### src/rtl/weight_mac_seq_pkg.sv
// Shared definitions for the weight MAC sequencer.
//   state_t     : FSM state encoding (IDLE=0, FETCH=1, WAIT=2, MAC=3, DONE=4)
//   DEF_*       : default widths for weights/activations, RAM address, accumulator
package weight_mac_seq_pkg;

  localparam int unsigned DEF_DATA_W = 4;
  localparam int unsigned DEF_ADDR_W = 4;
  localparam int unsigned DEF_ACC_W  = 12;

  typedef enum logic [2:0] {
    S_IDLE  = 3'd0,
    S_FETCH = 3'd1,
    S_WAIT  = 3'd2,
    S_MAC   = 3'd3,
    S_DONE  = 3'd4
  } state_t;

endpackage

### src/rtl/weight_mac_seq_sat_accum.sv
// Unsigned saturating adder used as the MAC accumulator stage.
//   acc_in  : current accumulator value (ACC_W bits)
//   addend  : zero-extended product to add (ADD_W bits)
//   sum_out : acc_in + addend, clamped to 2**ACC_W-1 (never wraps)
module sat_accum
  import weight_mac_seq_pkg::*;
#(
  parameter int unsigned ACC_W = DEF_ACC_W,
  parameter int unsigned ADD_W = 2 * DEF_DATA_W
) (
  input  logic [ACC_W-1:0] acc_in,
  input  logic [ADD_W-1:0] addend,
  output logic [ACC_W-1:0] sum_out
);

  // One guard bit above the wider operand catches every overflow.
  localparam int unsigned SUM_W = ((ACC_W > ADD_W) ? ACC_W : ADD_W) + 1;
  localparam logic [SUM_W-1:0] SAT_MAX = {{(SUM_W-ACC_W){1'b0}}, {ACC_W{1'b1}}};

  logic [SUM_W-1:0] sum;

  always_comb begin
    sum = SUM_W'(acc_in) + SUM_W'(addend);
    if (sum > SAT_MAX) begin
      sum_out = '1;
    end else begin
      sum_out = sum[ACC_W-1:0];
    end
  end

endmodule

### src/rtl/weight_mac_seq.sv
// Weight MAC sequencer: one start pulse runs a len-element dot product of
// weights read from a registered 16x4 RAM with activations from a
// valid/ready stream, then holds the saturated sum until accepted.
//   CLOCK_50  : clock            rst_n     : async active-low reset
//   start/len : job request, len sampled on accepted start (0..2**ADDR_W)
//   mem_raddr/mem_rd_en/mem_dout : weight RAM read port (1-cycle latency)
//   act_data/act_valid/act_ready : activation stream (ready only in MAC)
//   busy      : high in every state except IDLE
//   res_data/res_valid/res_ready : result handshake
module weight_mac_seq
  import weight_mac_seq_pkg::*;
#(
  parameter int unsigned DATA_W = DEF_DATA_W,
  parameter int unsigned ADDR_W = DEF_ADDR_W,
  parameter int unsigned ACC_W  = DEF_ACC_W
) (
  input  logic              CLOCK_50,
  input  logic              rst_n,
  input  logic              start,
  input  logic [ADDR_W:0]   len,
  output logic [ADDR_W-1:0] mem_raddr,
  output logic              mem_rd_en,
  input  logic [DATA_W-1:0] mem_dout,
  input  logic [DATA_W-1:0] act_data,
  input  logic              act_valid,
  output logic              act_ready,
  output logic              busy,
  output logic [ACC_W-1:0]  res_data,
  output logic              res_valid,
  input  logic              res_ready
);

  state_t              state;
  logic [ADDR_W:0]     len_q;
  logic [ADDR_W-1:0]   idx;
  logic [DATA_W-1:0]   weight;
  logic [ACC_W-1:0]    acc;
  logic [ACC_W-1:0]    acc_next;
  logic [2*DATA_W-1:0] prod;
  logic                last_elem;

  assign act_ready = (state == S_MAC);
  assign prod      = (2*DATA_W)'(weight) * (2*DATA_W)'(act_data);
  assign last_elem = (((ADDR_W+1)'(idx) + (ADDR_W+1)'(1)) == len_q);

  sat_accum #(
    .ACC_W (ACC_W),
    .ADD_W (2*DATA_W)
  ) u_sat_accum (
    .acc_in  (acc),
    .addend  (prod),
    .sum_out (acc_next)
  );

  // mem_raddr/mem_rd_en are registered: they are loaded on the edge that
  // enters FETCH so the RAM sees them throughout FETCH and WAIT.
  always_ff @(posedge CLOCK_50 or negedge rst_n) begin
    if (!rst_n) begin
      state     <= S_IDLE;
      len_q     <= '0;
      idx       <= '0;
      weight    <= '0;
      acc       <= '0;
      res_data  <= '0;
      res_valid <= 1'b0;
      mem_raddr <= '0;
      mem_rd_en <= 1'b0;
      busy      <= 1'b0;
    end else begin
      unique case (state)
        S_IDLE: begin
          if (start) begin
            busy <= 1'b1;
            acc  <= '0;
            idx  <= '0;
            if (len != '0) begin
              len_q     <= len;
              mem_raddr <= '0;
              mem_rd_en <= 1'b1;
              state     <= S_FETCH;
            end else begin
              res_data  <= '0;
              res_valid <= 1'b1;
              state     <= S_DONE;
            end
          end
        end
        S_FETCH: begin
          state <= S_WAIT;
        end
        S_WAIT: begin
          weight    <= mem_dout;
          mem_rd_en <= 1'b0;
          state     <= S_MAC;
        end
        S_MAC: begin
          if (act_valid) begin
            acc <= acc_next;
            if (last_elem) begin
              res_data  <= acc_next;
              res_valid <= 1'b1;
              state     <= S_DONE;
            end else begin
              idx       <= idx + ADDR_W'(1);
              mem_raddr <= idx + ADDR_W'(1);
              mem_rd_en <= 1'b1;
              state     <= S_FETCH;
            end
          end
        end
        S_DONE: begin
          if (res_ready) begin
            res_valid <= 1'b0;
            busy      <= 1'b0;
            state     <= S_IDLE;
          end
        end
        default: begin
          state <= S_IDLE;
        end
      endcase
    end
  end

endmodule

### config.mk
export PLATFORM = ihp-sg13g2
export DESIGN_NAME = weight_mac_seq
export DESIGN_NICKNAME = d
export VERILOG_FILES = /design/src/rtl/weight_mac_seq_pkg.sv /design/src/rtl/weight_mac_seq_sat_accum.sv /design/src/rtl/weight_mac_seq.sv
export SDC_FILE = /design/constraint.sdc
export NUM_CORES = 1
export LEC_CHECK = 0
export ABC_AREA = 0
export BUFFER_PORTS_ARGS = -buffer_cell sg13g2_buf_2
export CORE_MARGIN = 20
export CORE_UTILIZATION = 55
export DETAILED_ROUTE_END_ITERATION = 8
export GPL_ROUTABILITY_DRIVEN = 0
export GPL_TIMING_DRIVEN = 0
export MAX_ROUTING_LAYER = Metal4
export PLACE_DENSITY = 0.8
export SLEW_MARGIN = 25
export SYNTH_ARGS = -nofsm -noshare
export SYNTH_HDL_FRONTEND = slang
export SYNTH_SLANG_ARGS = --single-unit
### constraint.sdc
create_clock -name CLOCK_50 -period 4.75 [get_ports CLOCK_50]
set_input_delay 1.425 -clock CLOCK_50 [delete_from_list [all_inputs] [get_ports CLOCK_50]]
set_output_delay 1.425 -clock CLOCK_50 [all_outputs]
set_load 0.02 [all_outputs]
# After elaboration in Yosys (flattened, before gate mapping)
# Index checks and enable logic that the tools add are counted.
[op_classes]
n_addsub = 3
mul = 1
magnitude_cmp = 1
eq_ne = 12
mux = 35
n_reduce_logical = 15
[op_table]
columns = ["operator", "count"]
rows = [
  ["$mux 12", 7],
  ["$pmux 12 s2", 2],
  ["$mux 4", 5],
  ["$pmux 4 s2", 2],
  ["$mux 3", 5],
  ["$pmux 3 s5", 1],
  ["$reduce_and 5->1", 3],
  ["$add 12x8->13", 1],
  ["$gt 13x12->1 const B", 1],
  ["$ne 2x2->1 const B", 6],
  ["$reduce_and 3->1", 4],
  ["$mux 1", 10],
  ["$mul 4x4->8", 1],
  ["$eq 3x2->1 const B", 2],
  ["$pmux 1 s3", 2],
  ["$reduce_and 6->1", 1],
  ["$reduce_bool 3->1", 2],
  ["$add 4x1->5 const B", 1],
  ["$eq 5x5->1", 1],
  ["$reduce_bool 5->1", 1],
  ["$add 4x1->4 const B", 1],
  ["$reduce_and 4->1", 1],
  ["$reduce_bool 2->1", 2],
  ["$eq 3x1->1 const B", 1],
  ["4 further kinds", 4],
]
[word_totals]
reg_bits = 47
inputBits = 18

# Longest topological paths before layout
# Gate-level depths: netlist of the first run.
[logic_depth]
ltp_word = 7
ltp_mapped = 15

# Hierarchy
# A second synthesis of the first run with hierarchy kept.
[hier_totals]
hier_cells = 407
hier_area_um2 = 5804.0
[modules_own_cells]
columns = ["module", "n_inst", "cells_each", "area_per_inst_um2", "seq_area_each_um2"]
rows = [
  ["weight_mac_seq", 1, 327, 4971.2, 2302.5],
  ["sat_accum", 1, 80, 832.8, 0.0],
]

# Worst setup path after synthesis of the first run
# OpenSTA, ideal clock, no wires.
[synth_path]
path_kind = "input to register"
startpoint = "input port act_data[2]"
endpoint = "register res_data[10]"
setup_time_ps = 128
t_arrival_ps = 3135
required_time_ps = 4622
setup_slack_ps = 1487
path_stages = 14
n_path_buf = 4
path_cell_list = "buf_8 -> and2_1 -> buf_1 -> xnor2_1 -> mux2_1 -> or3_1 -> nand2_1 -> a221oi_1 -> a221oi_1 -> buf_4 -> a21o_2 -> buf_8 -> mux2_1 -> o21ai_1"
[synth_between]
elab_chain_cells = 7
[synth_lines]
columns = ["item", "line_no", "text"]
rows = [
  ["start, declared", "weight_mac_seq.sv:24", "input logic [DATA_W-1:0] act_data,"],
  ["$mul 4x4->8 *", "weight_mac_seq.sv:43", "assign prod = (2*DATA_W)'(weight) * (2*DATA_W)'(act_data);"],
  ["$add 12x8->13 *", "weight_mac_seq_sat_accum.sv:23", "sum = SUM_W'(acc_in) + SUM_W'(addend);"],
  ["$gt 13x12->1", "weight_mac_seq_sat_accum.sv:24", "if (sum > SAT_MAX) begin"],
  ["$mux 12 *", "weight_mac_seq_sat_accum.sv:24", ""],
  ["$mux 12 *", "weight_mac_seq.sv:99", "if (last_elem) begin"],
  ["$mux 12 *", "weight_mac_seq.sv:97", "if (act_valid) begin"],
  ["$pmux 12 s2 *", "weight_mac_seq.sv:70", "unique case (state)"],
  ["end signal, assigned", "weight_mac_seq.sv:100", "res_data <= acc_next;"],
  ["end, declared", "weight_mac_seq.sv:28", "output logic [ACC_W-1:0] res_data,"],
]
# Mark *: on every way between the ends. The rest lies on a longest branch, timed or not. The select of a mux whose other input is x is not followed.
# A chain may end at the register's enable or synchronous reset.

# Worst setup path after layout of the first run
# Same ends and word-level chain as after synthesis.

==> impl_results.md, run 1 <==
- RR Endpoint: res_data[10]
- Req. time, crit path: 4840 ps
- Number of hold buffers added after cts: 0
- Tot GR Track Use: 11.9%
- Fmax: between 200 and 300 MHz
- Total setup buffers inserted after CTS: 0
- Die ar.: 22500 µm²
- Top-count cell post-synth: nand2_1
- Top-area cell type share of the netlist area: between 30% and 40%
- Cell count of the worst hold path: 2
- # Max-Cap Violations: 0
- RSZ-0062 raised after global routing: no
- Share of cells above drive strength 1: between 10% and 20%
- Vias in the first global route: 3525
- Min Tclk post-route: roughly 3700 ps
- Cells after synthesis: between 400 and 500
- Post-DP HPWL: 11.0 mm
- Final worst path period share: between 70% and 80%
- Synthesized Nets: around 500
- Sw Share: 37.9%
- Setup CP Type: input port to flop
- Internal: 0.00117 W
- Startpoint Class: input port
- Port Buf Inserts: 36
- Worst vdd ir: 4900 µV
- Die W: 150 µm
- Drt first pass iters: 4
- Netlist cell types: 34
- Worst setup EP type: flop
- Status: complete, no violations
- Final Hold Vio Count: 0
- Worst-path fanout max: 8
- Reg clk slew, reported paths: 40 ps
- Mapped cell area: 6640 µm²
- ANT nets after route: 0
- Clock buffer count from CTS: 9
- Initial antenna violation count: 0
- Worst-Skew Late Latency: 230 ps
- Leak: 300 nW
- Diode count: 0
- Most used DFF post-synth: dfrbpq_1
- Routed WL: about 14 mm
- Synth Area per Inst: ~14 µm²
- Rows: 28
- Via density per instance: 6.50
- Pin count of the biggest net entering global routing: 9
- CTS tree: built
- Post-CTS Resized: 0
- Drt initial violations: 299
- Die H: ~150 µm
- Worst Max-Slew Pin Slew: 363 ps
- Pins over their fanout limit: 0
- Worst Hold End: res_data[4]
- Crit Reg-Reg Startpoint: weight[1]
- Area grow syn2layout: 10.0%
- N_taps: 0
- Setup TNS: 0 ps
- Most frequent cells after synthesis: 57 x nand2_1, 55 x o21ai_1, 47 x dfrbpq_1, 33 x a21oi_1, 28 x nor2_1
- NetSw: 0.000717 W
- Synth top area cells: dfrbpq_1 35%, o21ai_1 7.5%, nand2_1 6.2%
- Setup WS post-layout: around 1000 ps
- Core ar.: 11600 µm²
- Register area share after synthesis: 34.7%
- CTS root buf: buf_4
- Worst Path Arrival: approximately 3800 ps
- Filler instances: 634
- Final setup vio count: 0
- FF+latch count, synth: 47
- Nets: 573
- Clock group share of total power: 8.4%
- R2R setup slack: 1930 ps
- Power density cells: 259 nW/µm²
- Number of H-tree levels: 3
- GRT Residual Overflow: 0
- Starting Density: a little under three fifths
- # clock sinks: 47
- Clock buffer depth: 2
- Worst slack, placed: 853 ps
- Ports: 38
- Seq pwr share: 40.1%
- Vias post-DR: 3600
- Avg WL per Cell: roughly 25 µm
- Max Slew Vio Count: 0
- Comb power frac: 51.5%
- Worst hold path type: flop to flop
- Area leader, netlist: dfrbpq_1
- First-pass GRT wire length: 22.2 mm
- DRC viols: 0
- Worst Reg-to-Reg Cells: 17
- Synth warnings: 1
- Hold Startpoint: res_data[4]
- Worst rel slew slack: 85.5%
- Clk_skew: 9.54 ps
==> sequential cells by signal, indices dropped and copies added (netlist names), 3 cells and up <==
| register | cells |
|---|---|
| acc | 12 |
| res_data | 12 |
| state | 3 |
| weight | 4 |
| idx | 4 |
| len_q | 5 |
| mem_raddr | 4 |
==> layout make-up <==
class	instances	area [µm²]	share of cell area (%)
Multi-Input combinational cell	378	3840	52.6
Sequential cell	47	2300	31.5
Timing Repair Buffer	64	530	7.25
Buffer	36	390	5.34
Clock buffer	9	131	1.79
Inverter	19	103	1.42
Clock inverter	1	5.44	0.0745
==> critical path: stages <==
cell      delay (ps)
buf_8             50
buf_1            150
nand4_1          190
o21ai_1           90
buf_4            130
buf_1            150
nor2_1            60
nor4_1           220
xor2_1           240
nor3_1           240
a221oi_1          80
a221oi_1         190
buf_4            150
a21o_2           120
buf_8             70
mux2_1           160
o21ai_1           90
==> worst max-delay path by stage <==
stage                 from            to  depth (start not counted)
6_report       act_data[2]  res_data[10]                         17
5_1_grt        act_data[2]  res_data[10]                         17
4_1_cts        act_data[2]  res_data[10]                         17
3_5_place_dp   act_data[2]  res_data[10]                         17
3_3_place_gp   act_data[3]   res_data[2]                         15
2_1_floorplan  act_data[2]  res_data[10]                         14
==> metrics by stage <==
step,area [µm²],hold WS (ps),utilization [%],total power (W),cells
2_1_floorplan,6640,281,-,0.00147,480
3_3_place_gp,6970,272,60.2,0.00165,516
3_5_place_dp,7170,278,61.9,0.00173,544
4_1_cts,7310,291,63.1,0.00189,554
5_1_grt,7310,300,63.1,0.00201,554
6_report,7310,286,63.1,0.00189,554
==> cells by family after synthesis <==
family	share of synthesized area (%)
and+or+nand+nor	27.1
AOI/OAI and AO/OA	20.5
muxes	4.37
xor gates and xnor gates	5.90
DFF	34.7
buffers and inverters	7.43
==> power by group through the flow <==
stage	registers (W)	clock network [W]	logic, W
2_1_floorplan	0.000771	0	0.000701
3_3_place_gp	0.000759	0	0.000895
3_5_place_dp	0.000765	0	0.000961
4_1_cts	0.000758	0.000163	0.000966
5_1_grt	0.000766	0.000175	0.00107
6_report	0.000758	0.000158	0.000974
==> cells in the final DEF (no fill, tap or decap), types with 10 or more instances in the layout <==
cell / count
o21ai_1: 55
nand2_1: 57
nand2b_1: 15
nor3_1: 16
xnor2_1: 18
a21oi_1: 33
buf_2: 40
a22oi_1: 10
or2_1: 11
buf_1: 50
dfrbpq_1: 47
nand3_1: 16
a21o_1: 22
and2_1: 14
inv_1: 20
nor2_1: 28
buf_4: 16
mux2_1: 16
==> per-layer routing <==
| metal | vias to the layer above | share of wire [%] | wire length (µm) | GRT usage (%) |
|---|---|---|---|---|
| Metal1 | 1846 | - | - | - |
| Metal2 | 1622 | 54 | 7390 | 23.1 |
| Metal3 | 132 | 41 | 5640 | 12.4 |
| Metal4 | 0 | 4.8 | 658 | 0.0834 |
| Metal5 | - | 0 | 0 | - |
No activity file was read; power rests on OpenSTA's default activity.
==> run 2: changes to the inputs <==
clock period = 3.5 ns   (was 4.75 ns; I/O delays follow)
==> run 2 against run 1 <==
Compared with the run above: die area unchanged; total power rose by 36%; clock power is 35% higher; sequential power rose by 36%; critical path depth is 1 higher; count of clock-buffer cells in the layout unchanged; worst setup slack worse by 810 ps; final cell count did not move; critical path type unchanged; largest power group unchanged.
==> impl_results.md, run 2 (synthesized netlist as in run 1, its figures left out) <==
- Status: complete, no violations (unchanged)
- First-pass GRT wire length: 22.2 mm (unchanged)
- Reg clk slew, reported paths: 40 ps (about the same)
- Most common cell after layout, fill and taps aside: nand2_1 (unchanged)
- Port Buf Inserts: 36 (unchanged)
- Nets: 573 (unchanged)
- ANT nets after route: 0 (unchanged)
- Number of H-tree levels: 3 (unchanged)
- Req. time, crit path: 3590 ps (was 4840 ps)
- Vias in the first global route: 3525 (unchanged)
- GRT Residual Overflow: 0 (unchanged)
- Worst-path fanout max: 8 (unchanged)
- Startpoint Class: input port (unchanged)
- NetSw: 0.000970 W (was 0.000717 W)
- N_taps: 0 (unchanged)
- Total power: 0.00256 W (was 0.00189 W)
- Setup CP Type: input port to flop (unchanged)
- Ports: 38 (unchanged)
- Die ar.: 22500 µm² (unchanged)
- Final cell count without fillers: 554 (unchanged)
- Clk_skew: 9.63 ps (was 9.54 ps)
- Worst-Skew Late Latency: 230 ps (about the same)
- Die W: 150 µm (unchanged)
- Crit Reg-Reg Startpoint: weight[1] (unchanged)
- Core ar.: 11600 µm² (unchanged)
- Final worst path period share: 93.4%
- Setup WS post-layout: 230 ps (was 1040 ps)
- Post-DP HPWL: 11.0 mm (unchanged)
- Routed WL: 13.7 mm (about the same)
- Power density cells: 350 nW/µm² (was 259 nW/µm²)
- RSZ-0062 raised after global routing: no (unchanged)
- Most frequent cells in the layout: 57 x nand2_1, 55 x o21ai_1, 50 x buf_1, 47 x dfrbpq_1, 40 x buf_2 (unchanged)
- Rows: 28 (unchanged)
- Worst setup EP type: flop (unchanged)
- Design area: 7310 µm² (about the same)
- # Max-Cap Violations: 0 (unchanged)
- # clock sinks: 47 (unchanged)
- Starting Density: 57.3% (unchanged)
- Clock buffer count from CTS: 9 (unchanged)
- Clock buffer depth: 2 (unchanged)
- Total setup buffers inserted after CTS: 0 (unchanged)
- Via density per instance: 6.49 (was 6.50)
- Placed cell count: 544 (unchanged)
- Pins over their fanout limit: 0 (unchanged)
- Diode count: 0 (unchanged)
- Drt first pass iters: 4 (unchanged)
- Share of cells above drive strength 1: 12.3% (was 12.1%)
- Clock group share of total power: 8.4% (about the same)
- Sw Share: 37.8% (was 37.9%)
- Filler instances: 633 (was 634)
- Final Hold Vio Count: 0 (unchanged)
- Worst Max-Slew Pin Slew: 370 ps (was 363 ps)
- Fmax: just over 300 MHz
- Comb power frac: 51.5% (about the same)
- Max Slew Vio Count: 0 (unchanged)
- CTS root buf: buf_4 (unchanged)
- Worst rel slew slack: 85.2% (was 85.5%)
- Final setup vio count: 0 (unchanged)
- Vias post-DR: 3598 (was 3600)
- Biggest regs: acc x12, res_data x12, len_q x5 (unchanged)
- Worst vdd ir: 6650 µV (was 4900 µV)
- Placed Instance Area: 7170 µm² (unchanged)
- CTS tree: built (unchanged)
- Drt initial violations: 320 (was 299)
- DRC viols: 0 (unchanged)
- Initial antenna violation count: 0 (unchanged)
- Worst Path Arrival: 3360 ps (was 3810 ps)
- Die H: 150 µm (unchanged)
- Worst hold path type: flop to flop (unchanged)
- Min Tclk post-route: roughly 3300 ps
- Leak: 300 nW (about the same)
- Worst slack, placed: -21.6 ps (was 853 ps)
- Tot GR Track Use: 11.9% (unchanged)
- Hold Startpoint: res_data[4] (unchanged)
- Worst Setup SP: act_data[1] (was act_data[2])
- Seq pwr share: 40.1% (about the same)
- Avg WL per Cell: 24.7 µm (about the same)
- Area grow syn2layout: 10.1% (was 10.0%)
- Internal: 0.00159 W (was 0.00117 W)
- Pin count of the biggest net entering global routing: 9 (unchanged)
[run 2: final cells by class]
cell class / instances / area, µm² / share of cell area, %
flip-flops and latches: 47 / 2300 / 31.5
clock inverters: 1 / 5.44 / 0.0744
plain buffers: 36 / 390 / 5.33
repair buffers: 64 / 530 / 7.24
inverters: 19 / 103 / 1.41
clock buffers: 9 / 131 / 1.79
multi-input cells: 378 / 3850 / 52.7
[run 2: worst max-delay path, stage by stage]
cell and delay [ps]:
buf_2 60, buf_4 70, buf_1 150, buf_2 120, buf_1 150, nand3b_1 80
nand3_1 130, a221oi_1 300, xnor2_1 110, nor2b_1 150, nand2_1 130, and2_1 120
a221oi_1 160, buf_4 150, a21o_2 120, buf_8 70, mux2_1 160, o21ai_1 90
[run 2: what timing repair did]
item / 4_1_cts / 5_1_grt
hold endpoints to repair: 0 / 0
endpoints found under the setup margin: 0 / 1
hold buffers: 0 / 0
gates resized for setup: 0 / 1
[run 2: stage by stage]
| stage | hold slack [ps] | setup TNS, ps | util, % |
|---|---|---|---|
| finish | 286 | 0 | 63.1 |
| global placement | 272 | 0 | 60.2 |
| detailed placement | 278 | -21.6 | 61.9 |
| floorplan | 281 | 0 | - |
| global route | 300 | 0 | 63.1 |
| CTS | 291 | 0 | 63.1 |
[run 2: path summary, 6_finish.rpt]
kind,endpoint,slack [ps],cells past startpoint
max,res_data[10],230,18
min,res_data[4],290,2
max reg2reg,res_data[10],790,17
min reg2reg,res_data[4],290,2
max in group asynchronous,acc[10],1820,4
min in group asynchronous,acc[5],1190,2
[run 2: power by group through the flow]
stage / clock network (W) / logic [W] / registers [W]
global placement: 0 / 0.00121 / 0.00103
floorplan: 0 / 0.000951 / 0.00105
detailed placement: 0 / 0.00130 / 0.00104
global route: 0.000238 / 0.00146 / 0.00104
finish: 0.000214 / 0.00132 / 0.00103
CTS: 0.000221 / 0.00131 / 0.00103
[run 2: metal layers]
layer	track usage, %	vias up	routed length, µm
Metal5	-	-	0
Metal2	23.1	1621	7320
Metal3	12.4	130	5630
Metal1	-	1847	-
Metal4	0.0834	0	707
